$ cat src/rtl/rrat_multi.sv
// Retirement register alias table: committed arch-to-phys map, up to COMMIT_WIDTH in-order commits per cycle.
// Optional build macro RRAT_COMMIT_CNT_EN adds a registered 32-bit commit counter (commit_cnt).
module rrat_multi #(
  parameter int PHYS_REG_BITS = 6,
  parameter int NUM_ARCH_REGS = 32,
  parameter int COMMIT_WIDTH  = 2,
  localparam int ARCH_BITS    = $clog2(NUM_ARCH_REGS)
) (
  input  logic                                         clk,
  input  logic                                         rst,
  input  logic [COMMIT_WIDTH-1:0]                      commit_valid,
  input  logic [COMMIT_WIDTH-1:0][ARCH_BITS-1:0]       commit_rd,
  input  logic [COMMIT_WIDTH-1:0][PHYS_REG_BITS-1:0]   commit_pd,
  output logic [COMMIT_WIDTH-1:0]                      free_valid,
  output logic [COMMIT_WIDTH-1:0][PHYS_REG_BITS-1:0]   free_pd,
`ifdef RRAT_COMMIT_CNT_EN
  output logic [31:0]                                  commit_cnt,
`endif
  output logic [NUM_ARCH_REGS-1:0][PHYS_REG_BITS-1:0]  rrat_out
);

  logic [NUM_ARCH_REGS-1:0][PHYS_REG_BITS-1:0] map;
  logic [COMMIT_WIDTH-1:0]                     eff;

  assign rrat_out = map;

  always_comb begin
    eff = '0;
    for (int i = 0; i < COMMIT_WIDTH; i++)
      eff[i] = commit_valid[i] && (commit_rd[i] != '0);
  end

  // An older lane in the same group writing the same rd supersedes the map entry.
  always_comb begin
    logic [PHYS_REG_BITS-1:0] old_pd;
    free_valid = '0;
    free_pd    = '0;
    old_pd     = '0;
    for (int i = 0; i < COMMIT_WIDTH; i++) begin
      if (eff[i]) begin
        old_pd = map[commit_rd[i]];
        for (int j = 0; j < i; j++)
          if (eff[j] && (commit_rd[j] == commit_rd[i]))
            old_pd = commit_pd[j];
        free_pd[i]    = old_pd;
        free_valid[i] = (old_pd != '0);
      end
    end
  end

  // Ascending lane order: the youngest lane's non-blocking write lands last.
  always_ff @(posedge clk) begin
    if (rst) begin
      for (int r = 0; r < NUM_ARCH_REGS; r++)
        map[r] <= PHYS_REG_BITS'(r);
    end else begin
      for (int i = 0; i < COMMIT_WIDTH; i++)
        if (eff[i])
          map[commit_rd[i]] <= commit_pd[i];
    end
  end

`ifdef RRAT_COMMIT_CNT_EN
  // x0 lanes are counted too: this tracks retired register-writing slots.
  always_ff @(posedge clk) begin
    if (rst)
      commit_cnt <= '0;
    else
      commit_cnt <= commit_cnt + 32'($countones(commit_valid));
  end
`endif

`ifndef SYNTHESIS
  always_ff @(posedge clk) begin
    if (!rst) begin
      for (int i = 0; i < COMMIT_WIDTH; i++) begin
        if (eff[i]) begin
          assert (commit_pd[i] != '0);
          for (int j = 0; j < i; j++)
            if (eff[j])
              assert (commit_pd[j] != commit_pd[i]);
        end
      end
    end
  end
`endif

endmodule

$ cat config.mk
export PLATFORM = ihp-sg13g2
export DESIGN_NAME = rrat_multi
export DESIGN_NICKNAME = d
export VERILOG_FILES = /design/src/rtl/rrat_multi.sv
export SDC_FILE = /design/constraint.sdc
export NUM_CORES = 1
export LEC_CHECK = 0
export BUFFER_PORTS_ARGS = -buffer_cell sg13g2_buf_1
export CORE_ASPECT_RATIO = 0.8
export CORE_MARGIN = 20
export CORE_UTILIZATION = 45
export CTS_CLUSTER_DIAMETER = 100
export DETAILED_ROUTE_END_ITERATION = 6
export PLACE_DENSITY = 0.63
export SYNTH_ARGS = -nofsm -noshare
export SYNTH_HDL_FRONTEND = slang
export SYNTH_SLANG_ARGS = --single-unit
$ cat constraint.sdc
create_clock -name clk -period 1.9 [get_ports clk]
set_input_delay 0.285 -clock clk [delete_from_list [all_inputs] [get_ports clk]]
set_output_delay 0.285 -clock clk [all_outputs]
set_load 0.01 [all_outputs]
* Word level (Yosys, flattened, before mapping)
Index checks and enable logic that the tools add are counted.
** Word-level totals
- Register bits :: 192
- Word-level logic and storage cells :: 65
** Cells by class
- Magnitude comparators :: 4
- Multiplexer cells :: 19
- Eq/ne operators :: 1
- Reduce and logical (&&, ||, !) cells :: 9
** Operators with widths (count)
- 192-bit 2-to-1 mux :: 3
- 192-bit bitwise mux :: 2
- 6-bit binary-select mux with 5-bit select :: 2
- 6-bit demux with 5-bit select :: 2
- 6-bit 2-to-1 mux :: 8
- 5-bit by 6-bit less-than comparator with 1-bit output, second input constant :: 2
- 6-bit nonzero test :: 2
- 5-bit by 1-bit >= comparator with 1-bit output, second input constant :: 2
- 5-bit nonzero test :: 2
- 5-bit == test :: 1
- 1-bit logical AND :: 5
- 1-bit 2-to-1 mux :: 2

* Longest topological paths before layout
Gate-level depths: netlist (run 1).
- Word-level depth :: 9
- Mapped depth :: 13

* Worst setup path after synthesis (run 1)
Ideal clock, no wire load.
- Path kind :: input to output
- Start :: input port commit_rd[0] in the netlist's numbering
- End :: output port free_valid[0]
- Data arrival time :: 1447 ps
- Stages on the path :: 8
- Path slack :: 168 ps
- Cells stage by stage :: buf_8 buf_2 buf_2 mux4_1 a22oi_1 and3_1 and4_1 a21oi_1
** On the way
- Longest elaborated chain between the ends :: 4
** RTL lines
- start, declared :: RTL line 12 : input logic [COMMIT_WIDTH-1:0][ARCH_BITS-1:0] commit_rd,
- 6-bit binary-select mux with 5-bit select :: RTL line 41 : old_pd = map[commit_rd[i]];
- 6-bit 2-to-1 mux (not written as such) :: RTL line 41
- 6-bit nonzero test :: RTL line 46 : free_valid[i] = (old_pd != '0);
- 1-bit 2-to-1 mux (*) :: RTL line 40 : if (eff[i]) begin
- end, declared :: RTL line 14 : output logic [COMMIT_WIDTH-1:0] free_valid,
Every way passes the cells marked *; elsewhere a longest branch is shown, timed or not. The select of a mux whose other input is x is not followed.

* Worst setup path after layout (run 1)
Ends and elaborated chain as after synthesis.

==> load_flow_metrics.sql, run 1 <==
INSERT INTO impl_metrics (metric_group, metric, value, unit) VALUES
('run_status', 'status', 'complete, but fails checks', ''),
('run_status', 'violations', 'fanout limit, setup timing', ''),
('critical_path', 'worst_setup_path_start_kind', 'primary input', ''),
('route', 'drt_iter0_markers', '985', ''),
('pwr', 'cellLeakagePower', '1.725', 'uW'),
('sta', 'fin_tns_setup', '-0.1252', 'ns'),
('floorplanning', 'die_area', '78740', 'um^2'),
('floorplanning', 'well_tap_cells', '0', ''),
('global_routing', 'grt_first_pass_wirelength', '118.5', 'mm'),
('logic_synthesis', 'synth_top_cells_by_count', 'sg13g2_nor2_1 (243), sg13g2_mux2_1 (231), sg13g2_dfrbpq_1 (186)', ''),
('logic_synthesis', 'synthesis.yosys.warnings', '1', ''),
('cells_and_area', 'fin_util', '56.65', '%'),
('global_routing', 'grt_util_all_layers', '13.64', '%'),
('logic_synthesis', 'synth.top_cells.by_area', 'sg13g2_dfrbpq_1 (35%), sg13g2_mux2_1 (16%), sg13g2_mux4_1 (9.5%)', ''),
('route', 'drcViolationCount', '0', ''),
('placement', 'gpl.final_weighted_congestion', '0.5906', ''),
('logic_synthesis', 'post-synth-top-count-cell', 'sg13g2_nor2_1', ''),
('route', 'drt-pass1-iter-count', '4', ''),
('sta', 'setup-violations-final', '2', ''),
('sta', 'setup_slack', '-0.06539', 'ns'),
('sta', 'finalWorstPathRequiredPeriod', '1.965', 'ns'),
('clocking', 'clockBufferDepth', '3', ''),
('sta', 'finalCritPeriodShare', '103.4', '%'),
('route', 'totalWireLength', '83.89', 'mm'),
('cells_and_area', 'area.sequential', '9183', 'um^2'),
('route', 'antenna_violating_nets_post_route', '0', ''),
('clocking', 'path_clk_slew', '0.03', 'ns'),
('logic_synthesis', 'synth_area_leader_cell', 'sg13g2_dfrbpq_1', ''),
('sta', 'grt_setup_unrepaired', 'yes', ''),
('critical_path', 'slowest_stage', 'sg13g2_mux4_1', ''),
('job', 'max-cap-violations', '0', ''),
('route', 'route.vias.total', '14110', ''),
('floorplanning', 'ioPinCount', '232', ''),
('critical_path', 'worstPathMaxFanout', '8', ''),
('pwr', 'powerDensity', '321.1', 'nW/um^2'),
('logic_synthesis', 'synth.distinct_cells', '41', ''),
('cells_and_area', 'insertedDiodeCount', '0', ''),
('floorplanning', 'floorplan.die.height', '255.0', 'um'),
('placement', 'dpl.hpwl', '67.99', 'mm'),
('route', 'avgRoutedWirePerCell', '38.17', 'um'),
('cells_and_area', 'multiInputGateArea', '14550', 'um^2'),
('floorplanning', 'starting_utilization_of_the_core_area', '45.78', '%'),
('floorplanning', 'core', '56800', 'um^2'),
('floorplanning', 'num_rows', '56', ''),
('logic_synthesis', 'yosysSeqAreaShare', '35.04', '%'),
('cells_and_area', 'drive_above_1_share', '12.56', '%'),
('global_routing', 'globalRouteOverflowTotal', '0', ''),
('sta', 'finalHoldViolCount', '0', ''),
('sta', 'fanout_violations', '1', ''),
('critical_path', 'worst-setup-path-type', 'primary input to primary output', ''),
('sta', 'worst_slew_pin_slew', '0.4436', 'ns'),
('cells_and_area', 'syn2layout_area_growth', '23.74', '%'),
('clocking', 'cts.sinks', '186', ''),
('worst_hold_path', 'holdCritPathClass', 'primary input to register', ''),
('logic_synthesis', 'netlist_instances', '1587', ''),
('placement', 'placement.io_buffers', '225', ''),
('sta', 'hold_slack', '0.2453', 'ns'),
('sta', 'worst_clock_skew', '0', 'ns'),
('critical_path', 'cp_slowest_stage_delay', '0.28', 'ns'),
('clocking', 'cts.htree.levels', '5', ''),
('critical_path', 'path_delay_family', 'buffers and inverters', ''),
('pwr', 'finalPower', '10330', 'uW'),
('placement', 'place_ws', '-0.1806', 'ns'),
('critical_path', 'timing.critical_path.arrival', '1.68', 'ns'),
('logic_synthesis', 'synth_largest_type_area_fraction', '35.04', '%'),
('critical_path', 'cp_num_buf_inv', '5', ''),
('clocking', 'tritoncts.num_buffers', '49', ''),
('route', 'detailroute.wirelength.metal3', '39.86', 'mm'),
('sta', 'slew_viol_final', '0', ''),
('floorplanning', 'die_w', '308.8', 'um'),
('logic_synthesis', 'ys_seq_elements', '186', '');
==> cells by family (layout without fill, tap and decap cells) <==
family          count (synthesis)  count (layout)  share of synthesized area, %
flops                         186             186                         35.04
buf+inv                       234             655                         9.622
xor+xnor                        5               5                        0.2791
other cells                     2             192                       0.05582
simple gates                  688             688                         22.65
compound gates                176             176                         6.708
mux                           296             296                         25.64
==> metal layers <==
metal | part of all wire, % | GRT usage [%] | vias to the layer above
Metal4 | 6.3 | 0.7065 | 29
Metal3 | 48 | 23.66 | 703
Metal1 | - | - | 6730
Metal2 | 46 | 30.79 | 6644
Metal5 | 0.31 | 0.06582 | -
==> layout by cell type (no fill, tap or decap), types with 2 or more instances in the layout <==
| master | synthesis | routed |
|---|---|---|
| sg13g2_buf_1 | 114 | 466 |
| sg13g2_mux2_1 | 231 | 231 |
| sg13g2_nor2_1 | 243 | 231 |
| sg13g2_tiehi | 1 | 186 |
| sg13g2_dfrbpq_1 | 186 | 147 |
| sg13g2_nand2b_1 | 142 | 142 |
| sg13g2_nor3_1 | 120 | 118 |
| sg13g2_o21ai_1 | 85 | 85 |
| sg13g2_buf_2 | 67 | 69 |
| sg13g2_mux4_1 | 65 | 65 |
| sg13g2_buf_8 | 34 | 62 |
| sg13g2_a21oi_1 | 43 | 39 |
| sg13g2_dfrbpq_2 | 0 | 39 |
| sg13g2_nand2_1 | 41 | 35 |
| sg13g2_or2_1 | 32 | 32 |
| sg13g2_a22oi_1 | 31 | 31 |
| sg13g2_buf_16 | 1 | 27 |
| sg13g2_nor2b_1 | 33 | 24 |
| sg13g2_nand3_1 | 24 | 24 |
| sg13g2_nor2_2 | 8 | 20 |
| sg13g2_buf_4 | 13 | 20 |
| sg13g2_a221oi_1 | 17 | 17 |
| sg13g2_nor2b_2 | 0 | 9 |
| sg13g2_nand2_2 | 3 | 9 |
| sg13g2_inv_1 | 3 | 9 |
| sg13g2_and2_1 | 7 | 7 |
| sg13g2_nand4_1 | 6 | 6 |
| sg13g2_nor4_2 | 2 | 6 |
| sg13g2_tielo | 1 | 6 |
| sg13g2_and3_1 | 5 | 5 |
| sg13g2_nand3b_1 | 5 | 5 |
| sg13g2_xnor2_1 | 4 | 4 |
| sg13g2_a21oi_2 | 0 | 4 |
| sg13g2_and4_1 | 4 | 4 |
| sg13g2_nor3_2 | 1 | 3 |
| sg13g2_inv_2 | 2 | 2 |
| sg13g2_or2_2 | 2 | 2 |
==> layout make-up <==
cell class	count	share of cell area [%]
multi-input cells	1165	45.23
flip-flops and latches	186	28.54
repair buffers	595	17.03
clock buffers	49	4.674
tie cells	192	4.330
clock inverters	6	0.1015
inverters	5	0.09586
==> per-stage QoR <==
stage          area [um^2]  std cells
6_report             32180       2198
4_1_cts              31780       2180
3_5_place_dp         30020       2122
3_3_place_gp         30020       2122
2_1_floorplan        27380       1777
5_1_grt              32180       2198
==> worst paths after layout <==
check | slack [ns] | to | cells past startpoint | startpoint
setup / recovery | -0.07 | free_valid[0] | 10 | commit_rd[0]
hold / removal | 0.25 | rrat_out[82] | 2 | rst
setup reg to reg | 1.10 | rrat_out[134] | 4 | rrat_out[134]
hold reg to reg | 0.43 | rrat_out[173] | 2 | rrat_out[173]
==> where the power goes <==
group | total (uW) | internal [uW] | switching [uW]
Clock | 3890 | 2510 | 1370
Sequential | 5220 | 5150 | 62.2
Combinational | 1230 | 581 | 652
Total | 10300 | 8250 | 2080
==> what timing repair did <==
action / in CTS / in global routing
setup buffers: 4 / 21
pin swaps: 18 / 21
setup endpoints to repair: 12 / 14
gates resized for setup: 47 / 60
hold buffers: 0 / 0
No activity file was read; power rests on OpenSTA's default activity.
==> run 2, diff against run 1 <==
- ABC_AREA: not set -> 1
- PLACE_DENSITY: 0.63 -> 0.64
==> load_flow_metrics.sql, run 2 <==
INSERT INTO impl_metrics (metric_group, metric, value, unit) VALUES
('sta', 'hold_slack', '0.2567', 'ns'),
('logic_synthesis', 'post-synth-top-count-cell', 'sg13g2_nand2_1', ''),
('route', 'drt_iter0_markers', '1518', ''),
('floorplanning', 'die_area', '70570', 'um^2'),
('route', 'avgRoutedWirePerCell', '35.51', 'um'),
('sta', 'finalHoldViolCount', '0', ''),
('global_routing', 'grt_util_all_layers', '14.92', '%'),
('placement', 'place_ws', '-0.1347', 'ns'),
('run_status', 'violations', 'fanout limit', ''),
('clocking', 'tritoncts.num_buffers', '49', ''),
('placement', 'dpl.hpwl', '66.85', 'mm'),
('logic_synthesis', 'synth_largest_type_area_fraction', '39.86', '%'),
('worst_hold_path', 'hold_start', 'rst', ''),
('pwr', 'ir_drop', '11.17', 'mV'),
('floorplanning', 'well_tap_cells', '0', ''),
('critical_path', 'timing.critical_path.arrival', '1.60', 'ns'),
('global_routing', 'grt_start_max_net_pins', '17', ''),
('cells_and_area', 'mostFrequentLayoutCell', 'sg13g2_buf_1', ''),
('worst_hold_path', 'min_delay_path_depth', '4', ''),
('floorplanning', 'num_rows', '52', ''),
('cells_and_area', 'insertedDiodeCount', '0', ''),
('route', 'drcViolationCount', '0', ''),
('global_routing', 'grt_first_pass_wirelength', '116.3', 'mm'),
('route', 'totalWireLength', '82.56', 'mm'),
('logic_synthesis', 'synthesis.yosys.warnings', '1', ''),
('sta', 'worst_clock_skew', '0', 'ns'),
('sta', 'grt_setup_unrepaired', 'yes', ''),
('global_routing', 'globalRouteOverflowTotal', '0', ''),
('sta', 'max_slew_headroom_at_the_worst_pin', '83.96', '%'),
('critical_path', 'worst-endpoint-required', '1.62', 'ns'),
('worst_hold_path', 'min_to', 'rrat_out[103]', ''),
('pwr', 'powerDensity', '345.1', 'nW/um^2'),
('cells_and_area', 'largest_register_ff_count', '186', ''),
('logic_synthesis', 'yosysSeqAreaShare', '39.86', '%'),
('floorplanning', 'core', '49440', 'um^2'),
('sta', 'worst_slew_pin_slew', '0.4023', 'ns'),
('sta', 'setup-violations-final', '0', ''),
('critical_path', 'worst-setup-path-type', 'primary input to primary output', ''),
('global_routing', 'grt_busiest_layer', 'Metal2', ''),
('global_routing', 'metal2_usage', '33.53', '%'),
('route', 'drt-pass1-iter-count', '5', ''),
('global_routing', 'grt_antenna_before_repair', '0', ''),
('clocking', 'clock_tree_from_tritoncts', 'done', ''),
('clocking', 'cts.htree.levels', '5', ''),
('critical_path', 'r2r.worst_path.cells', '2', ''),
('cells_and_area', 'layout.cells.most_common_list', 'sg13g2_buf_1 (418), sg13g2_nand2_1 (316), sg13g2_a22oi_1 (238), sg13g2_tiehi (186), sg13g2_nor2_1 (167)', ''),
('clocking', 'worstSkewPairLatency', '0.38', 'ns'),
('clocking', 'clockBufferDepth', '3', ''),
('sta', 'fanout_violations', '1', ''),
('clocking', 'cts.sinks', '186', ''),
('global_routing', 'grt_pass1_vias', '14530', ''),
('sta', 'finalWorstPathRequiredPeriod', '1.890', 'ns'),
('logic_synthesis', 'ys_seq_elements', '186', ''),
('logic_synthesis', 'synthFlopType', 'sg13g2_dfrbpq_1', ''),
('cells_and_area', 'fillers', '2784', ''),
('clocking', 'cts-hold-fix-buffers', '0', ''),
('job', 'max-cap-violations', '0', ''),
('critical_path', 'rrSetupSlack', '1.27', 'ns'),
('floorplanning', 'ioPinCount', '232', ''),
('sta', 'finalCritPeriodShare', '99.47', '%'),
('critical_path', 'r2r_end', 'rrat_out[98]', ''),
('logic_synthesis', 'synth_area_leader_cell', 'sg13g2_dfrbpq_1', ''),
('cells_and_area', 'fin_util', '59.26', '%'),
('global_routing', 'gr-usage-metal4', '1.032', '%'),
('route', 'antenna_violating_nets_post_route', '0', ''),
('logic_synthesis', 'syn_area_per_cell', '13.52', 'um^2'),
('sta', 'slew_viol_final', '0', ''),
('cells_and_area', 'syn2layout_area_growth', '28.09', '%'),
('clocking', 'path_clk_slew', '0.03', 'ns'),
('critical_path', 'reg2reg_from', 'rrat_out[98]', ''),
('logic_synthesis', 'synth.top_cells.by_area', 'sg13g2_dfrbpq_1 (40%), sg13g2_a22oi_1 (11%), sg13g2_nand2_1 (11%)', ''),
('floorplanning', 'floorplan.die.height', '241.6', 'um'),
('logic_synthesis', 'synth_top_cells_by_count', 'sg13g2_nand2_1 (333), sg13g2_a22oi_1 (238), sg13g2_nor2_1 (208)', ''),
('floorplanning', 'starting_utilization_of_the_core_area', '46.26', '%'),
('cells_and_area', 'fin_nets', '2347', ''),
('pwr', 'cellLeakagePower', '1.407', 'uW'),
('logic_synthesis', 'syn_area', '22870', 'um^2'),
('route', 'vias_per_cell', '6.637', ''),
('critical_path', 'worst_setup_path_start_kind', 'primary input', ''),
('logic_synthesis', 'synth.distinct_cells', '30', ''),
('sta', 'setup_slack', '0.01014', 'ns'),
('critical_path', 'worstPathMaxFanout', '8', ''),
('global_routing', 'use_metal3', '25.88', '%'),
('floorplanning', 'die_w', '292.1', 'um'),
('cells_and_area', 'drive_above_1_share', '15.96', '%'),
('placement', 'gpl.final_weighted_congestion', '0.5811', ''),
('critical_path', 'setup.worst_path.end_class', 'primary output', ''),
('sta', 'timing.fmax', '529.1', 'MHz'),
('run_status', 'status', 'complete, but fails checks', ''),
('clocking', 'root_buffer', 'sg13g2_buf_8', ''),
('worst_hold_path', 'holdCritPathClass', 'primary input to register', ''),
('placement', 'placement.io_buffers', '225', ''),
('route', 'route.vias.total', '15430', ''),
('logic_synthesis', 'netlist_instances', '1692', '');
run 2: changes by cell type after synthesis, sizes merged, moves of 10 or more:
cell / change
a21oi: +116
a221oi: +50
a22oi: +207
buf: -87
inv: +84
mux2: -231
mux4: -65
nand2: +295
nand2b: -142
nand3: +52
nor2: +10
nor3: -61
o21ai: -74
or2: -34
run 2: kinds of logic after synthesis:
logic type,Yosys count,share of synthesized area [%]
and+or+nand+nor,787,28.00
AOI/OAI and AO/OA,481,22.75
buffers and inverters,231,9.016
DFF,186,39.86
xor gates and xnor gates,5,0.3175
other,2,0.06349
run 2: where the power goes:
part,switching (uW),total (uW),internal [uW]
clock,1300,3820,2510
sequential,69.4,5240,5170
combinational,707,1050,347
total,2080,10100,8030
run 2: layout make-up:
class                   count  area (um^2)  share of cell area (%)
tie cells                 192         1393                   4.757
inverters                  89        558.8                   1.908
repair buffers            530         4656                   15.89
multi-input cells        1273        11990                   40.92
clock inverters             6        32.66                  0.1115
clock buffers              49         1504                   5.134
flip-flops and latches    186         9163                   31.28
run 2: how the worst max path moves through the flow:
stage	startpoint	to	slack, ns
after floorplan	commit_rd[5]	free_valid[1]	0.43
after global placement	commit_rd[5]	free_pd[6]	-0.13
after detailed placement	commit_rd[5]	free_valid[1]	-0.13
after CTS	commit_rd[5]	free_valid[1]	-0.002
after global routing	commit_rd[6]	free_valid[1]	-0.04
final	commit_rd[1]	free_valid[0]	0.01
run 2: worst max-delay path, stage by stage:
cell	delay, ns
sg13g2_buf_2	0.10
sg13g2_inv_1	0.06
sg13g2_nor2_2	0.08
sg13g2_buf_8	0.11
sg13g2_buf_4	0.09
sg13g2_a22oi_1	0.07
sg13g2_nand2_1	0.08
sg13g2_a22oi_1	0.20
sg13g2_nand2_2	0.11
sg13g2_nor2_2	0.11
sg13g2_nand2_2	0.07
sg13g2_nor2_2	0.07
sg13g2_a21oi_2	0.06
sg13g2_buf_2	0.10
run 2: per-stage QoR:
stage                      TNS [ns]  instance area [um^2]  power [uW]  std cells
final                             0                 29300       10110       2325
after global routing       -0.05430                 29300       10380       2325
after CTS                 -0.001974                 28900       10050       2321
after detailed placement    -0.6827                 27230        6240       2266
after global placement      -0.6978                 27230        6230       2266
after floorplan                   0                 24250        5797       1882
run 2: routing by layer:
layer   routed length [um]  part of all wire, %
Metal2               34850                   42
Metal3               39490                   48
Metal4                7815                  9.5
Metal5                 404                 0.49
run 2: what timing repair did:
item / CTS / global route
setup endpoints to repair: 8 / 10
setup buffers: 0 / 4
hold endpoints to repair: 0 / 0
pin swaps: 1 / 26
resized for setup: 36 / 104
==> run 3, diff against run 2 <==
- ABC_AREA: 1 -> not set
- PLACE_DENSITY: 0.64 -> 0.63
- clock period: 1.9 -> 2 ns (I/O delays scaled with it)
==> load_flow_metrics.sql, run 3 (same netlist as run 1, synthesis figures left out) <==
INSERT INTO impl_metrics (metric_group, metric, value, unit) VALUES
('floorplanning', 'starting_utilization_of_the_core_area', '45.78', '%'),
('global_routing', 'grt_pass1_vias', '13620', ''),
('floorplanning', 'floorplan.die.height', '255.0', 'um'),
('clocking', 'cts.sinks', '186', ''),
('pwr', 'powerDensity', '308.6', 'nW/um^2'),
('placement', 'dpl.hpwl', '67.33', 'mm'),
('critical_path', 'worstPathMaxFanout', '8', ''),
('sta', 'fanout_violations', '1', ''),
('route', 'antenna_violating_nets_post_route', '0', ''),
('clocking', 'root_buffer', 'sg13g2_buf_8', ''),
('cells_and_area', 'fin_nets', '2181', ''),
('global_routing', 'globalRouteOverflowTotal', '0', ''),
('sta', 'finalCritPeriodShare', '101.9', '%'),
('cells_and_area', 'insertedDiodeCount', '0', ''),
('global_routing', 'grt_first_pass_wirelength', '116.0', 'mm'),
('floorplanning', 'ioPinCount', '232', ''),
('sta', 'finalHoldViolCount', '0', ''),
('sta', 'worst_slew_pin_slew', '0.4091', 'ns'),
('cells_and_area', 'finish.cell_count_without_fillers', '2159', ''),
('placement', 'dpl.cell_count', '2086', ''),
('cells_and_area', 'largest_register_ff_count', '186', ''),
('clocking', 'path_clk_slew', '0.03', 'ns'),
('route', 'avgRoutedWirePerCell', '38.16', 'um'),
('clocking', 'tritoncts.num_buffers', '49', ''),
('route', 'route.vias.total', '13910', ''),
('sta', 'timing.fmax', '490.5', 'MHz'),
('global_routing', 'grt_antenna_before_repair', '0', ''),
('placement', 'place_ws', '-0.2966', 'ns'),
('critical_path', 'worst-endpoint-required', '1.70', 'ns'),
('clocking', 'clockBufferDepth', '3', ''),
('cells_and_area', 'mostFrequentLayoutCell', 'sg13g2_buf_1', ''),
('critical_path', 'timing.critical_path.arrival', '1.74', 'ns'),
('floorplanning', 'core', '56800', 'um^2'),
('sta', 'setup-violations-final', '1', ''),
('sta', 'setup_slack', '-0.03879', 'ns'),
('cells_and_area', 'fillers', '3205', ''),
('job', 'max-cap-violations', '0', ''),
('pwr', 'ir_drop', '10.23', 'mV'),
('sta', 'slew_viol_final', '0', ''),
('route', 'vias_per_cell', '6.444', ''),
('route', 'drt_iter0_markers', '1015', ''),
('route', 'totalWireLength', '82.40', 'mm'),
('global_routing', 'grt_start_max_net_pins', '17', ''),
('sta', 'worst_clock_skew', '0', 'ns'),
('placement', 'placement.io_buffers', '225', ''),
('run_status', 'status', 'complete, but fails checks', ''),
('critical_path', 'worst-setup-path-type', 'primary input to primary output', ''),
('floorplanning', 'die_w', '308.8', 'um'),
('floorplanning', 'well_tap_cells', '0', ''),
('global_routing', 'grt_util_all_layers', '13.35', '%'),
('sta', 'max_slew_headroom_at_the_worst_pin', '83.68', '%'),
('critical_path', 'setup.worst_path.end_class', 'primary output', ''),
('pwr', 'finalPower', '9742', 'uW'),
('floorplanning', 'num_rows', '56', ''),
('run_status', 'violations', 'fanout limit, setup timing', ''),
('cells_and_area', 'drive_above_1_share', '10.93', '%'),
('clocking', 'worstSkewPairLatency', '0.39', 'ns'),
('cells_and_area', 'syn2layout_area_growth', '21.40', '%'),
('cells_and_area', 'layout.cells.most_common_list', 'sg13g2_buf_1 (452), sg13g2_nor2_1 (238), sg13g2_mux2_1 (231), sg13g2_tiehi (186), sg13g2_dfrbpq_1 (151)', ''),
('floorplanning', 'die_area', '78740', 'um^2'),
('worst_hold_path', 'holdCritPathClass', 'primary input to register', ''),
('sta', 'hold_slack', '0.2637', 'ns'),
('clocking', 'cts.htree.levels', '5', ''),
('sta', 'finalWorstPathRequiredPeriod', '2.039', 'ns'),
('sta', 'grt_setup_unrepaired', 'yes', ''),
('critical_path', 'worst_setup_path_start_kind', 'primary input', ''),
('placement', 'gpl.final_weighted_congestion', '0.5719', ''),
('route', 'drcViolationCount', '0', ''),
('route', 'drt-pass1-iter-count', '5', ''),
('pwr', 'cellLeakagePower', '1.752', 'uW'),
('clocking', 'clock_tree_from_tritoncts', 'done', '');
==> run 3: cell types whose count changed in the layout (fill, tap and decap cells not counted), sizes merged, moves of 52 or more <==
cell / previous run / this run
inv: 95 / 11
nand2: 339 / 44
o21ai: 11 / 85
nor3: 60 / 121
mux4: 0 / 65
mux2: 0 / 231
nand2b: 1 / 143
a22oi: 238 / 31
a21oi: 159 / 43
nand3: 76 / 24
==> run 3: cell type report <==
type | count | area [um^2] | share of cell area (%)
multi-input combinational | 1165 | 14510 | 45.96
sequential | 186 | 9175 | 29.06
timing repair buffer | 556 | 4924 | 15.60
clock buffer | 49 | 1504 | 4.765
tie | 192 | 1393 | 4.414
clock inverter | 6 | 32.66 | 0.1035
inverter | 5 | 30.84 | 0.09771
==> run 3: worst max-delay path, cell delays in order <==
cell,delay [ns]
sg13g2_buf_4,0.08
sg13g2_buf_16,0.09
sg13g2_buf_16,0.07
sg13g2_buf_4,0.10
sg13g2_nor2b_2,0.11
sg13g2_buf_2,0.09
sg13g2_a221oi_1,0.21
sg13g2_nand3b_1,0.13
sg13g2_nand3_1,0.13
sg13g2_a221oi_1,0.20
sg13g2_a21oi_2,0.12
sg13g2_buf_2,0.11
==> run 3: path summary, 6_finish.rpt <==
| check | end | slack, ns | cells past startpoint | start |
|---|---|---|---|---|
| max | free_valid[1] | -0.04 | 12 | commit_rd[5] |
| min | rrat_out[189] | 0.26 | 4 | commit_pd[9] |
| max reg2reg | rrat_out[134] | 1.18 | 4 | rrat_out[134] |
| min reg2reg | rrat_out[173] | 0.40 | 2 | rrat_out[173] |
==> run 3: power by group <==
part / switching [uW] / internal, uW
Sequential: 59.3 / 4900
Combinational: 607 / 525
Clock: 1270 / 2390
Total: 1930 / 7810
==> run 3: what timing repair did <==
action | in CTS | in global routing
gates resized for setup | 41 | 59
setup buffers | 2 | 16
hold endpoints to repair | 0 | 0
pin swaps | 13 | 26
endpoints found under the setup margin | 9 | 14
hold buffers | 0 | 0
==> run 3: layer usage <==
metal	routed length (um)	vias to the layer above	track usage (%)
Metal2	37800	6520	29.62
Metal4	4864	42	0.5933
Metal3	39480	700	23.70
Metal5	252	-	0
Metal1	-	6651	-
==> run 3: metrics by stage <==
| step | instance area [um^2] | utilization [%] | TNS [ns] |
|---|---|---|---|
| final | 31570 | 55.58 | -0.03879 |
| after global routing | 31570 | 55.58 | -0.2456 |
| after CTS | 31190 | 54.92 | 0 |
| after detailed placement | 29480 | 51.90 | -5.193 |
| after global placement | 29460 | 51.87 | -0.6108 |
| after floorplan | 27380 | - | 0 |
